## config.mk

```make
export PLATFORM = asap7
export DESIGN_NAME = inst_fetch_unit
export DESIGN_NICKNAME = d
export VERILOG_FILES = /design/src/rtl/inst_fetch_unit_pkg.sv /design/src/rtl/fetch_timeout_ctr.sv /design/src/rtl/inst_fetch_unit.sv
export SDC_FILE = /design/constraint.sdc
export NUM_CORES = 1
export LEC_CHECK = 0
export BUFFER_PORTS_ARGS = -buffer_cell BUFx2_ASAP7_75t_R
export CAP_MARGIN = 30
export CORE_UTILIZATION = 28
export CORNER = BC
export CTS_BUF_LIST = BUFx4_ASAP7_75t_R BUFx8_ASAP7_75t_R BUFx16f_ASAP7_75t_R
export CTS_CLUSTER_DIAMETER = 50
export DETAILED_ROUTE_END_ITERATION = 7
export GPL_ROUTABILITY_DRIVEN = 0
export GPL_TIMING_DRIVEN = 0
export SLEW_MARGIN = 5
export SYNTH_ARGS = -nofsm -noshare
export SYNTH_HDL_FRONTEND = slang
export SYNTH_HIERARCHICAL = 1
export SYNTH_MINIMUM_KEEP_SIZE = 0
export SYNTH_SLANG_ARGS = --single-unit
```

## constraint.sdc

```tcl
# times in ps, capacitances in fF
create_clock -name clk_i -period 240 [get_ports clk_i]
set_input_delay 0 -clock clk_i [delete_from_list [all_inputs] [get_ports clk_i]]
set_output_delay 0 -clock clk_i [all_outputs]
set_load 2 [all_outputs]
```

## src/rtl/inst_fetch_unit_pkg.sv

```systemverilog
// Shared definitions for the instruction fetch unit and its control-unit peer.
package inst_fetch_unit_pkg;

  localparam int INST_W_DEF      = 5;
  localparam int ADDR_W_DEF      = 8;
  localparam int MEM_TIMEOUT_DEF = 15;

  localparam logic [INST_W_DEF-1:0] NOP_OP = '0;

  typedef enum logic [1:0] {
    FETCH_REQ    = 2'd0,
    FETCH_WAIT   = 2'd1,
    FETCH_HOLD   = 2'd2,
    FETCH_HALTED = 2'd3
  } fetch_state_e;

endpackage

```

## src/rtl/fetch_timeout_ctr.sv

```systemverilog
// Saturating wait counter; expired_o marks the LIMIT-th consecutive enabled cycle.
module fetch_timeout_ctr #(
  parameter int LIMIT = 15
) (
  input  logic clk_i,
  input  logic reset_i,
  input  logic clr_i,
  input  logic en_i,
  output logic expired_o
);

  localparam int CW = $clog2(LIMIT + 1);

  logic [CW-1:0] cnt_q, cnt_d;

  always_comb begin
    cnt_d = cnt_q;
    if (clr_i) begin
      cnt_d = '0;
    end else if (en_i && (cnt_q != CW'(LIMIT))) begin
      cnt_d = cnt_q + 1'b1;
    end
  end

  always_ff @(posedge clk_i) begin
    if (reset_i) begin
      cnt_q <= '0;
    end else begin
      cnt_q <= cnt_d;
    end
  end

  // cnt_q holds the number of earlier enabled cycles, so this fires on cycle LIMIT
  assign expired_o = en_i && (cnt_q == CW'(LIMIT - 1));

endmodule

```

## src/rtl/inst_fetch_unit.sv

```systemverilog
// Program counter owner: fetches instruction words over req/ack and hands them
// to the control unit over valid/ready, honouring jumps and halts.
//
// state        | meaning
// FETCH_REQ    | raise mem_req for the word at pc, clear the wait counter
// FETCH_WAIT   | request outstanding, waiting for mem_ack or timeout
// FETCH_HOLD   | inst valid, waiting for the control unit to consume it
// FETCH_HALTED | stopped by halt or fetch timeout, left only via reset
module inst_fetch_unit
  import inst_fetch_unit_pkg::*;
#(
  parameter int                INST_W      = INST_W_DEF,
  parameter int                ADDR_W      = ADDR_W_DEF,
  parameter logic [ADDR_W-1:0] RESET_PC    = '0,
  parameter int                MEM_TIMEOUT = MEM_TIMEOUT_DEF
) (
  input  logic              clk_i,
  input  logic              reset_i,
  output logic [ADDR_W-1:0] mem_addr_o,
  output logic              mem_req_o,
  input  logic              mem_ack_i,
  input  logic [INST_W-1:0] mem_rdata_i,
  output logic [INST_W-1:0] inst_o,
  output logic              inst_valid_o,
  input  logic              inst_ready_i,
  input  logic              jump_en_i,
  input  logic [ADDR_W-1:0] jump_addr_i,
  input  logic              halt_i,
  output logic [ADDR_W-1:0] pc_o,
  output logic              fetch_err_o
);

  fetch_state_e state_q, state_d;

  logic [ADDR_W-1:0] pc_q, pc_d;
  logic [INST_W-1:0] inst_q, inst_d;
  logic              inst_valid_q, inst_valid_d;
  logic              mem_req_q, mem_req_d;
  logic              fetch_err_q, fetch_err_d;
  logic              flush_q, flush_d;
  logic              ctr_clr, ctr_en, ctr_expired;
  logic              ack_ok;

  assign ack_ok = mem_ack_i && mem_req_q;

  fetch_timeout_ctr #(
    .LIMIT (MEM_TIMEOUT)
  ) u_timeout (
    .clk_i     (clk_i),
    .reset_i   (reset_i),
    .clr_i     (ctr_clr),
    .en_i      (ctr_en),
    .expired_o (ctr_expired)
  );

  always_ff @(posedge clk_i) begin
    if (reset_i) begin
      state_q <= FETCH_REQ;
    end else begin
      state_q <= state_d;
    end
  end

  always_comb begin
    state_d = state_q;
    case (state_q)
      FETCH_REQ: state_d = FETCH_WAIT;
      FETCH_WAIT: begin
        if (ack_ok) begin
          state_d = (flush_q || jump_en_i) ? FETCH_REQ : FETCH_HOLD;
        end else if (ctr_expired) begin
          state_d = FETCH_HALTED;
        end
      end
      FETCH_HOLD: begin
        if (inst_ready_i) begin
          state_d = halt_i ? FETCH_HALTED : FETCH_REQ;
        end
      end
      default: state_d = FETCH_HALTED;
    endcase
  end

  always_comb begin
    pc_d         = pc_q;
    inst_d       = inst_q;
    inst_valid_d = inst_valid_q;
    mem_req_d    = mem_req_q;
    fetch_err_d  = fetch_err_q;
    flush_d      = flush_q;
    ctr_clr      = 1'b0;
    ctr_en       = 1'b0;
    case (state_q)
      FETCH_REQ: begin
        mem_req_d = 1'b1;
        ctr_clr   = 1'b1;
        if (jump_en_i) pc_d = jump_addr_i;
      end
      FETCH_WAIT: begin
        ctr_en = 1'b1;
        if (ack_ok) begin
          mem_req_d = 1'b0;
          if (flush_q || jump_en_i) begin
            flush_d = 1'b0;
          end else begin
            inst_d       = mem_rdata_i;
            inst_valid_d = 1'b1;
            pc_d         = pc_q + 1'b1;
          end
        end else if (ctr_expired) begin
          fetch_err_d = 1'b1;
          mem_req_d   = 1'b0;
        end else if (jump_en_i) begin
          flush_d = 1'b1;
        end
        // a jump always wins over the post-fetch increment
        if (jump_en_i) pc_d = jump_addr_i;
      end
      FETCH_HOLD: begin
        if (jump_en_i) pc_d = jump_addr_i;
        if (inst_ready_i) inst_valid_d = 1'b0;
      end
      default: ;
    endcase
  end

  always_ff @(posedge clk_i) begin
    if (reset_i) begin
      pc_q         <= RESET_PC;
      inst_q       <= INST_W'(NOP_OP);
      inst_valid_q <= 1'b0;
      mem_req_q    <= 1'b0;
      fetch_err_q  <= 1'b0;
      flush_q      <= 1'b0;
    end else begin
      pc_q         <= pc_d;
      inst_q       <= inst_d;
      inst_valid_q <= inst_valid_d;
      mem_req_q    <= mem_req_d;
      fetch_err_q  <= fetch_err_d;
      flush_q      <= flush_d;
    end
  end

  assign mem_addr_o   = pc_q;
  assign mem_req_o    = mem_req_q;
  assign inst_o       = inst_q;
  assign inst_valid_o = inst_valid_q;
  assign pc_o         = pc_q;
  assign fetch_err_o  = fetch_err_q;

endmodule
```

# After elaboration in Yosys (flattened, before gate mapping)
# Index checks and enable logic that the tools add are counted.
op_classes:
  eq_ne: 13
  bitwise: 2
  muxes: 24
  n_reduce_logical: 18
  n_addsub: 2
ops:
  columns: ["op", "count"]
  rows:
  - ["8-bit two-way mux", 4]
  - ["8-bit case mux with 2 select lines", 1]
  - ["4-bit AND reduction", 3]
  - ["1-bit two-way mux", 11]
  - ["2-bit two-way mux", 5]
  - ["3-bit inequality test, second input constant", 3]
  - ["8-bit by 1-bit adder with 8-bit output, second input constant", 1]
  - ["2-bit nonzero test", 4]
  - ["2-bit by 1-bit inequality test with 1-bit output, second input constant", 3]
  - ["2-bit inequality test, second input constant", 3]
  - ["2-bit case mux with 3 select lines", 1]
  - ["3-bit AND reduction", 2]
  - ["4-bit by 1-bit adder with 4-bit output, second input constant", 1]
  - ["4-bit equality test, second input constant", 1]
  - ["4-bit inequality test, second input constant", 1]
  - ["1-bit case mux with 2 select lines", 2]
  - ["2-bit AND reduction", 2]
  - ["2-bit OR reduction", 2]
  - ["1-bit logical AND", 3]
  - ["2-bit by 1-bit equality test with 1-bit output, second input constant", 1]
  - ["2-bit equality test, second input constant", 1]
  - ["2-bit zero test", 1]
  - ["1-bit inverter", 2]
  - ["1-bit logical OR", 1]
totals:
  reg_bits: 23
  inputBits: 19
  out_inout_bits: 24

# Longest topological paths before layout
# Gate-level depths: netlist of the first run.
depth:
  ltp_word: 6
  mapped_depth: 8

# Modules after synthesis
# The synthesis of the first run kept the hierarchy.
modules_own_cells:
  columns: ["module", "instances", "area_each_um2", "cells_each"]
  rows:
  - ["inst_fetch_unit", 1, 16.650, 139]
  - ["fetch_timeout_ctr", 1, 2.829, 23]

# Worst setup path before layout of the first run
# OpenSTA, ideal clock, no wires.
synth_timing:
  path_kind: "register to register"
  from: "reg state_q[0]"
  to: "reg mem_req_q (netlist: mem_req_o)"
  setup_time_ps: 6.3
  arrival_time_ps: 167.5
  required_ps: 233.7
  path_stages_with_launch: 9
  n_path_buf: 1
  path_slack_ps: 66.2
  cell_sequence: "DFFHQNx1 > BUFx3 > INVx3 > AND2x2 > AND4x2 > INVx1 > AO21x1 > AO21x1 > AND2x2"
synth_between:
  elab_chain_cells: 5
  elab_cells_between_ends: 8
  cone_classes: "eq/ne (2); mux (2); reduce/logical (4)"
synth_rtl:
  columns: ["element", "line_no", "rtl"]
  rows:
  - ["from (decl)", "inst_fetch_unit.sv:33", "fetch_state_e state_q, state_d;"]
  - ["from (signal assigned)", "inst_fetch_unit.sv:60", "state_q <= state_d;"]
  - ["2-bit by 1-bit equality test with 1-bit output", "inst_fetch_unit.sv:93", "case (state_q)"]
  - ["1-bit two-way mux", "inst_fetch_unit.sv:93", null]
  - ["named net ctr_en", "inst_fetch_unit.sv:41", "logic ctr_clr, ctr_en, ctr_expired;"]
  - ["1-bit logical AND", "fetch_timeout_ctr.sv:34", "assign expired_o = en_i && (cnt_q == CW'(LIMIT - 1));"]
  - ["named net ctr_expired", "inst_fetch_unit.sv:41", null]
  - ["3-bit inequality test (no line)", null, null]
  - ["2-bit AND reduction (no line)", null, null]
  - ["to (signal assigned)", "inst_fetch_unit.sv:139", "mem_req_q <= mem_req_d;"]
  - ["to (decl)", "inst_fetch_unit.sv:38", "logic mem_req_q, mem_req_d;"]
# The timed path passes the listed nets, and every way through them passes these cells.
# A chain may end at the register's enable or synchronous reset.

# Final worst setup path of the first run
layout_timing:
  from: "reg pc_q[0] (netlist: mem_addr_o[0])"
  to: "reg pc_q[7] (netlist: mem_addr_o[7])"
layout_between:
  elab_chain_cells: 5
layout_rtl:
  columns: ["element", "line_no", "rtl"]
  rows:
  - ["from (decl)", "inst_fetch_unit.sv:35", "logic [ADDR_W-1:0] pc_q, pc_d;"]
  - ["from (signal assigned)", "inst_fetch_unit.sv:136", "pc_q <= pc_d;"]
  - ["8-bit by 1-bit adder with 8-bit output", "inst_fetch_unit.sv:108", "pc_d = pc_q + 1'b1;"]
  - ["8-bit two-way mux", "inst_fetch_unit.sv:103", "if (flush_q || jump_en_i) begin"]
  - ["8-bit two-way mux", "inst_fetch_unit.sv:101", "if (ack_ok) begin"]
  - ["8-bit two-way mux", "inst_fetch_unit.sv:117", "if (jump_en_i) pc_d = jump_addr_i;"]
  - ["8-bit case mux with 2 select lines", "inst_fetch_unit.sv:93", null]
# Every way passes these cells. The select of a mux whose other input is x is not followed.

==> results of run 1 <==
[metal layers]
metal / global-route usage / part of all wire / wire, um / vias up
M1: - / - / - / 734
M3: 0.1041 / 0.46 / 215 / 84
M6: 0 / 0 / 0 / 0
M2: 0.1203 / 0.41 / 189 / 960
M5: 0.02414 / 0.050 / 23 / 0
M4: 0.01647 / 0.075 / 35 / 25
M7: 0 / 0 / 0 / -
[metrics by stage]
| stage | hold WS, ps | cells |
|---|---|---|
| 6_report | 0.2748 | 302 |
| 5_1_grt | 0.3898 | 302 |
| 4_1_cts | 0.4176 | 302 |
| 3_5_place_dp | 22.61 | 264 |
| 3_3_place_gp | 22.50 | 264 |
| 2_1_floorplan | 9.222 | 162 |
[registers in the layout, summed over array words and instances, names as in the netlist]
name	count
mem_addr_o	8
inst_o	5
u_timeout/cnt_q	4
state_q	2
fetch_err_o	1
flush_q	1
inst_valid_o	1
mem_req_o	1
[worst min path at each step]
stage / start / slack, ps / end
after floorplan: reset_i / 9 / mem_addr_o[7]
after global routing: jump_addr_i[1] / 0.4 / mem_addr_o[1]
after global placement: mem_rdata_i[1] / 22 / inst_o[1]
after detailed placement: mem_rdata_i[0] / 23 / inst_o[0]
final: jump_addr_i[1] / 0.3 / mem_addr_o[1]
after CTS: jump_addr_i[6] / 0.4 / mem_addr_o[6]
[Yosys cell counts (2+ instances only)]
cell and n:
AND2x2 7, AND3x1 7, AND4x2 2, AND5x1 3, AO21x1 12, AO221x1 7, AO32x1 6, AO32x2 2
AOI21x1 2, AOI221x1 2, BUFx2 11, BUFx3 2, DFFHQNx1 23, INVx1 30, INVx3 2, NOR2x1 10
OA211x2 7, OA21x2 6, OAI22x1 2, OR2x2 2, OR3x1 2, OR4x2 2, OR5x1 3
[tightest hold or removal path, cell delays in order]
cell	delay, ps
BUFx2	10
BUFx2	12
AO21x1	14
AO32x1	18
[kinds of logic after synthesis]
| family | synth area share |
|---|---|
| flops | 0.3443 |
| simple gates | 0.2081 |
| buf+inv | 0.1355 |
| compound gates | 0.3121 |
[cells in the final DEF, fill, tap and decap left out, types with 2 or more instances in the layout]
master    count
AND3x1        7
AOI221x1      2
NOR2x1       10
OR5x1         3
AO221x1       7
AO32x1        6
BUFx2        87
BUFx4         3
AND4x2        2
AND5x1        3
OA211x2       7
BUFx3         2
OA21x2        6
OAI22x1       2
AND2x2        7
OR3x1         2
AO21x1       12
INVx1        30
INVx3         2
OR2x2         2
DFFHQNx1     23
AO32x2        2
OR4x2         2
AOI21x1       2
[area by class of cell]
| class | instances | area, um2 | area share |
|---|---|---|---|
| Multi-Input combinational cell | 92 | 10.13 | 0.3699 |
| Sequential cell | 23 | 6.707 | 0.2448 |
| Timing Repair Buffer | 76 | 5.540 | 0.2022 |
| Tap cell | 60 | 1.750 | 0.06386 |
| Inverter | 33 | 1.516 | 0.05535 |
| Buffer | 14 | 1.123 | 0.04098 |
| Clock buffer | 4 | 0.6269 | 0.02288 |
[power breakdown]
part | total [uW] | internal (uW) | leakage, uW | switching (uW)
sequential | 166 | 156 | 0.00374 | 9.46
clock | 118 | 67.5 | 0.000554 | 50.7
combinational | 113 | 58.1 | 0.0115 | 54.8
[what timing repair did]
| item | in CTS | in global routing |
|---|---|---|
| hold buffers | 34 | 0 |
| gates resized for setup | 0 | 0 |
| setup buffers | 0 | 0 |
| endpoints found under the hold margin | 20 | 0 |
==> summary.txt, run 1 <==
Power and ir drop
  – Static leakage: 0.01578 uW
  – Max rail drop VDD: 0.003084 V
  – Tot Pwr: 396.8 uW
  – P per Cell Area: 14,480 nW/um2

Clock network
  – CTS tree: built
  – Htree depth: 1
  – Root buf cell: BUFx4
  – Max Buffers Root-to-Sink: 2
  – Clock sink total: 23
  – Clock Latency Late Sink: 41 ps
  – Total CTS buffers: 3
  – Reg clk slew, reported paths: 20 ps

Floorplan
  – Core area: 66.92 um2
  – Starting density of the core: 0.2911
  – Die Y: 10.34 um
  – Row cnt: 30
  – Die area: 106.9 um2
  – Top Ports: 43
  – Die width: 10.34 um

Yosys
  – Main area contributors after synthesis: DFFHQNx1 34%, INVx1 6.7%, AO21x1 5.4%, AO221x1 5.2%, NOR2x1 4.5%
  – Sequential fraction of the synthesis area: 0.3443
  – Synth async-reset ratio: 0
  – Cells after synthesis: 162
  – Mapped Nets: 181
  – Post-synth top area share: 0.3443
  – Yosys top cell by area: DFFHQNx1
  – YS warnings: 33
  – Syn_area_per_cell: 0.1202 um2
  – Netlist cell types: 33
  – Post-Syn Area: 19.48 um2
  – Post-synthesis register bit count: 23
  – Ys flop type: DFFHQNx1

STA
  – Min cycle time layout: 189.6 ps
  – Setup violators final: 0
  – Final period utilization: 0.7901
  – Max-slew violations: 0
  – Clk_skew: 2.264 ps
  – Max_slew headroom: 0.8406
  – Hold Violations, Final: 0
  – Setup ws final: 50.38 ps
  – RSZ-0062 raised after global routing: false
  – Setup TNS: 0 ps
  – Maximum clock frequency: 5274 MHz
  – Worst Tran Pin Value: 51.01 ps

Setup path
  – R2R Setup Slk: 50 ps
  – Worst path slowest cell: DFFHQNx1
  – Most Frequent Cell on Critical Path: OR5x1
  – CP startpoint kind: flip-flop
  – Crit path max fanout: 7
  – Number of buffer and inverter stages on the critical path: 1
  – Path depth of the worst reg2reg path: 5
  – CP top delay family: simple AND/OR/NAND/NOR gates
  – Slowest stage delay, CP: 54 ps
  – Worst Setup EP: mem_addr_o[7]
  – Req. time, crit path: 275 ps
  – Instance count on the critical path: 5
  – Critical Setup Path Class: reg2reg
  – CP arrival: 225 ps
  – Crit-path cells: OR5x1 -> OR5x1 -> OAI22x1 -> AO32x2 -> BUFx2
  – RR Endpoint: mem_addr_o[7]
  – Crit. End Element: flip-flop
  – CP startpoint: mem_addr_o[0]
  – R2r startpoint: mem_addr_o[0]

Routing
  – DRT iter0 DRCs: 72
  – Drt via density: 5.970
  – Antenna Nets Post-Route: 0
  – First-pass detailed-route iteration total: 2
  – WL final: 464 um
  – WL/cell: 1.536 um
  – DRC Markers: 0
  – Via count: 1,803

Global route
  – First-pass GRT wire length: 774 um
  – Remaining global-route overflow: 0
  – Largest net degree at the start of global routing: 15
  – Total GRT Usage: 0.05435
  – Vias in the first global route: 1,753

Finish
  – Number of fill cells in the layout: 375
  – Final Cell Area: 27.40 um2
  – Share of layout cells above drive strength 1: 0.5331
  – Util after Layout: 0.4094
  – NumNets Final: 262
  – Area delta synth->final: 40.64%
  – Diode count: 0

Place
  – Post-place setup slack: 55.27 ps
  – Post-DP Area: 24.29 um2
  – HPWL Detailed: 334.1 um
  – I/O Buffers: 42

Job
  – # Max-Cap Violations: 0

Outcome
  – Run status: finished clean

Worst hold path
  – Worst Hold Path Cells: 4
  – Hold WC Path Type: in2reg
Note: power is estimated with default switching activity, not from simulation.
==> inputs of run 2 (changes only) <==
Clock period 240 ps to 190 ps, I/O delays scaled along.
==> summary.txt, run 2 (synthesis results as in run 1) <==
Outcome
  – Run status: finished clean

Global route
  – First-pass GRT wire length: 773 um
  – Total GRT Usage: 0.05428
  – Largest net degree at the start of global routing: 15
  – Vias in the first global route: 1,747
  – Remaining global-route overflow: 0

Worst hold path
  – Hold WC Path Type: in2reg
  – Worst Hold Path Cells: 4

STA
  – Setup violators final: 0
  – Setup TNS: 0 ps
  – Max_slew headroom: 0.8558
  – Final period utilization: 0.9671
  – Hold Violations, Final: 0
  – Maximum clock frequency: 5442 MHz
  – Clk_skew: 2.651 ps
  – RSZ-0062 raised after global routing: false
  – Max-slew violations: 0
  – Min cycle time layout: 183.8 ps
  – Worst Tran Pin Value: 46.15 ps

Job
  – # Max-Cap Violations: 0

Finish
  – Most frequent cells in the layout: 87 x BUFx2, 30 x INVx1, 23 x DFFHQNx1, 12 x AO21x1, 10 x NOR2x1
  – Area delta synth->final: 40.64%
  – Max FFs per register: 8
  – Diode count: 0
  – NumNets Final: 262
  – Share of layout cells above drive strength 1: 0.5331
  – Most common cell after layout, fill and taps aside: BUFx2

Power and ir drop
  – Static leakage: 0.01577 uW
  – Max rail drop VDD: 0.003897 V
  – P per Cell Area: 18,270 nW/um2
  – Tot Pwr: 500.4 uW

Clock network
  – Reg clk slew, reported paths: 21 ps
  – Htree depth: 1
  – Root buf cell: BUFx4
  – Clock sink total: 23
  – Clock Latency Late Sink: 41 ps
  – Total CTS buffers: 3
  – CTS tree: built
  – Setup Buffers After CTS: 0
  – Max Buffers Root-to-Sink: 2

Floorplan
  – Top Ports: 43
  – Row cnt: 30
  – Die Y: 10.34 um
  – Core area: 66.92 um2
  – Starting density of the core: 0.2911
  – Die width: 10.34 um
  – Die area: 106.9 um2

Setup path
  – CP startpoint kind: flip-flop
  – Crit. End Element: flip-flop
  – Crit path max fanout: 9
  – Req. time, crit path: 233 ps
  – Path depth of the worst reg2reg path: 8
  – CP arrival: 226 ps
  – Critical Setup Path Class: reg2reg

Routing
  – WL final: 459 um
  – First-pass detailed-route iteration total: 3
  – Via count: 1,787
  – DRC Markers: 0
  – WL/cell: 1.520 um
  – Antenna Nets Post-Route: 0
  – DRT iter0 DRCs: 78
  – Drt via density: 5.917

Place
  – I/O Buffers: 42
  – HPWL Detailed: 334.1 um
run 2: cell counts in the layout (fill, tap and decap cells not counted):
No cell type changed its count.
run 2: per-layer routing:
metal	GRT usage	routed length, um
M5	0.02414	23
M7	0	0
M3	0.1036	213
M2	0.1207	186
M4	0.01647	36
M6	0	0
run 2: what timing repair did:
| item | 4_1_cts | 5_1_grt |
|---|---|---|
| resized for setup | 0 | 0 |
| hold buffers | 34 | 0 |
| endpoints found under the hold margin | 20 | 0 |
run 2: layout make-up:
class | instances | area (um2)
Buffer | 14 | 1.123
Clock buffer | 4 | 0.6269
Fill cell | 375 | 39.53
Inverter | 33 | 1.516
Multi-Input combinational cell | 92 | 10.13
Sequential cell | 23 | 6.707
Tap cell | 60 | 1.750
Timing Repair Buffer | 76 | 5.540
run 2: worst paths after layout:
| check | from | slack [ps] | end |
|---|---|---|---|
| hold reg to reg | inst_valid_o | 42 | inst_valid_o |
| setup reg to reg | state_q[0] | 6 | mem_req_o |
| setup / recovery | state_q[0] | 6 | mem_req_o |
| hold / removal | jump_addr_i[1] | 0.02 | mem_addr_o[1] |
run 2: power breakdown:
part	total [uW]	leakage (uW)	switching, uW	internal [uW]
Combinational	142	0.0115	68.9	73.3
Sequential	209	0.00374	11.9	197
Clock	149	0.000554	63.9	85.2
Total	500	0.0158	145	356
run 2: stage by stage:
| stage | cells | utilization | hold slack (ps) | area [um2] | worst slack [ps] |
|---|---|---|---|---|---|
| final | 302 | 0.4094 | 0.02463 | 27.40 | 6.242 |
| after global routing | 302 | 0.4094 | 0.3898 | 27.40 | 1.737 |
| after global placement | 264 | 0.3630 | 22.50 | 24.29 | 4.469 |
| after detailed placement | 264 | 0.3630 | 22.61 | 24.29 | 5.266 |
| after floorplan | 162 | - | 9.222 | 19.48 | 16.21 |
| after CTS | 302 | 0.4094 | 0.4176 | 27.40 | 7.147 |
run 2: worst max-delay path: stages, from the launching register on:
cell	delay (ps)
DFFHQNx1	37
BUFx3	21
INVx3	11
AND2x2	28
AND4x2	30
INVx1	11
AO21x1	17
AO21x1	14
AND2x2	13
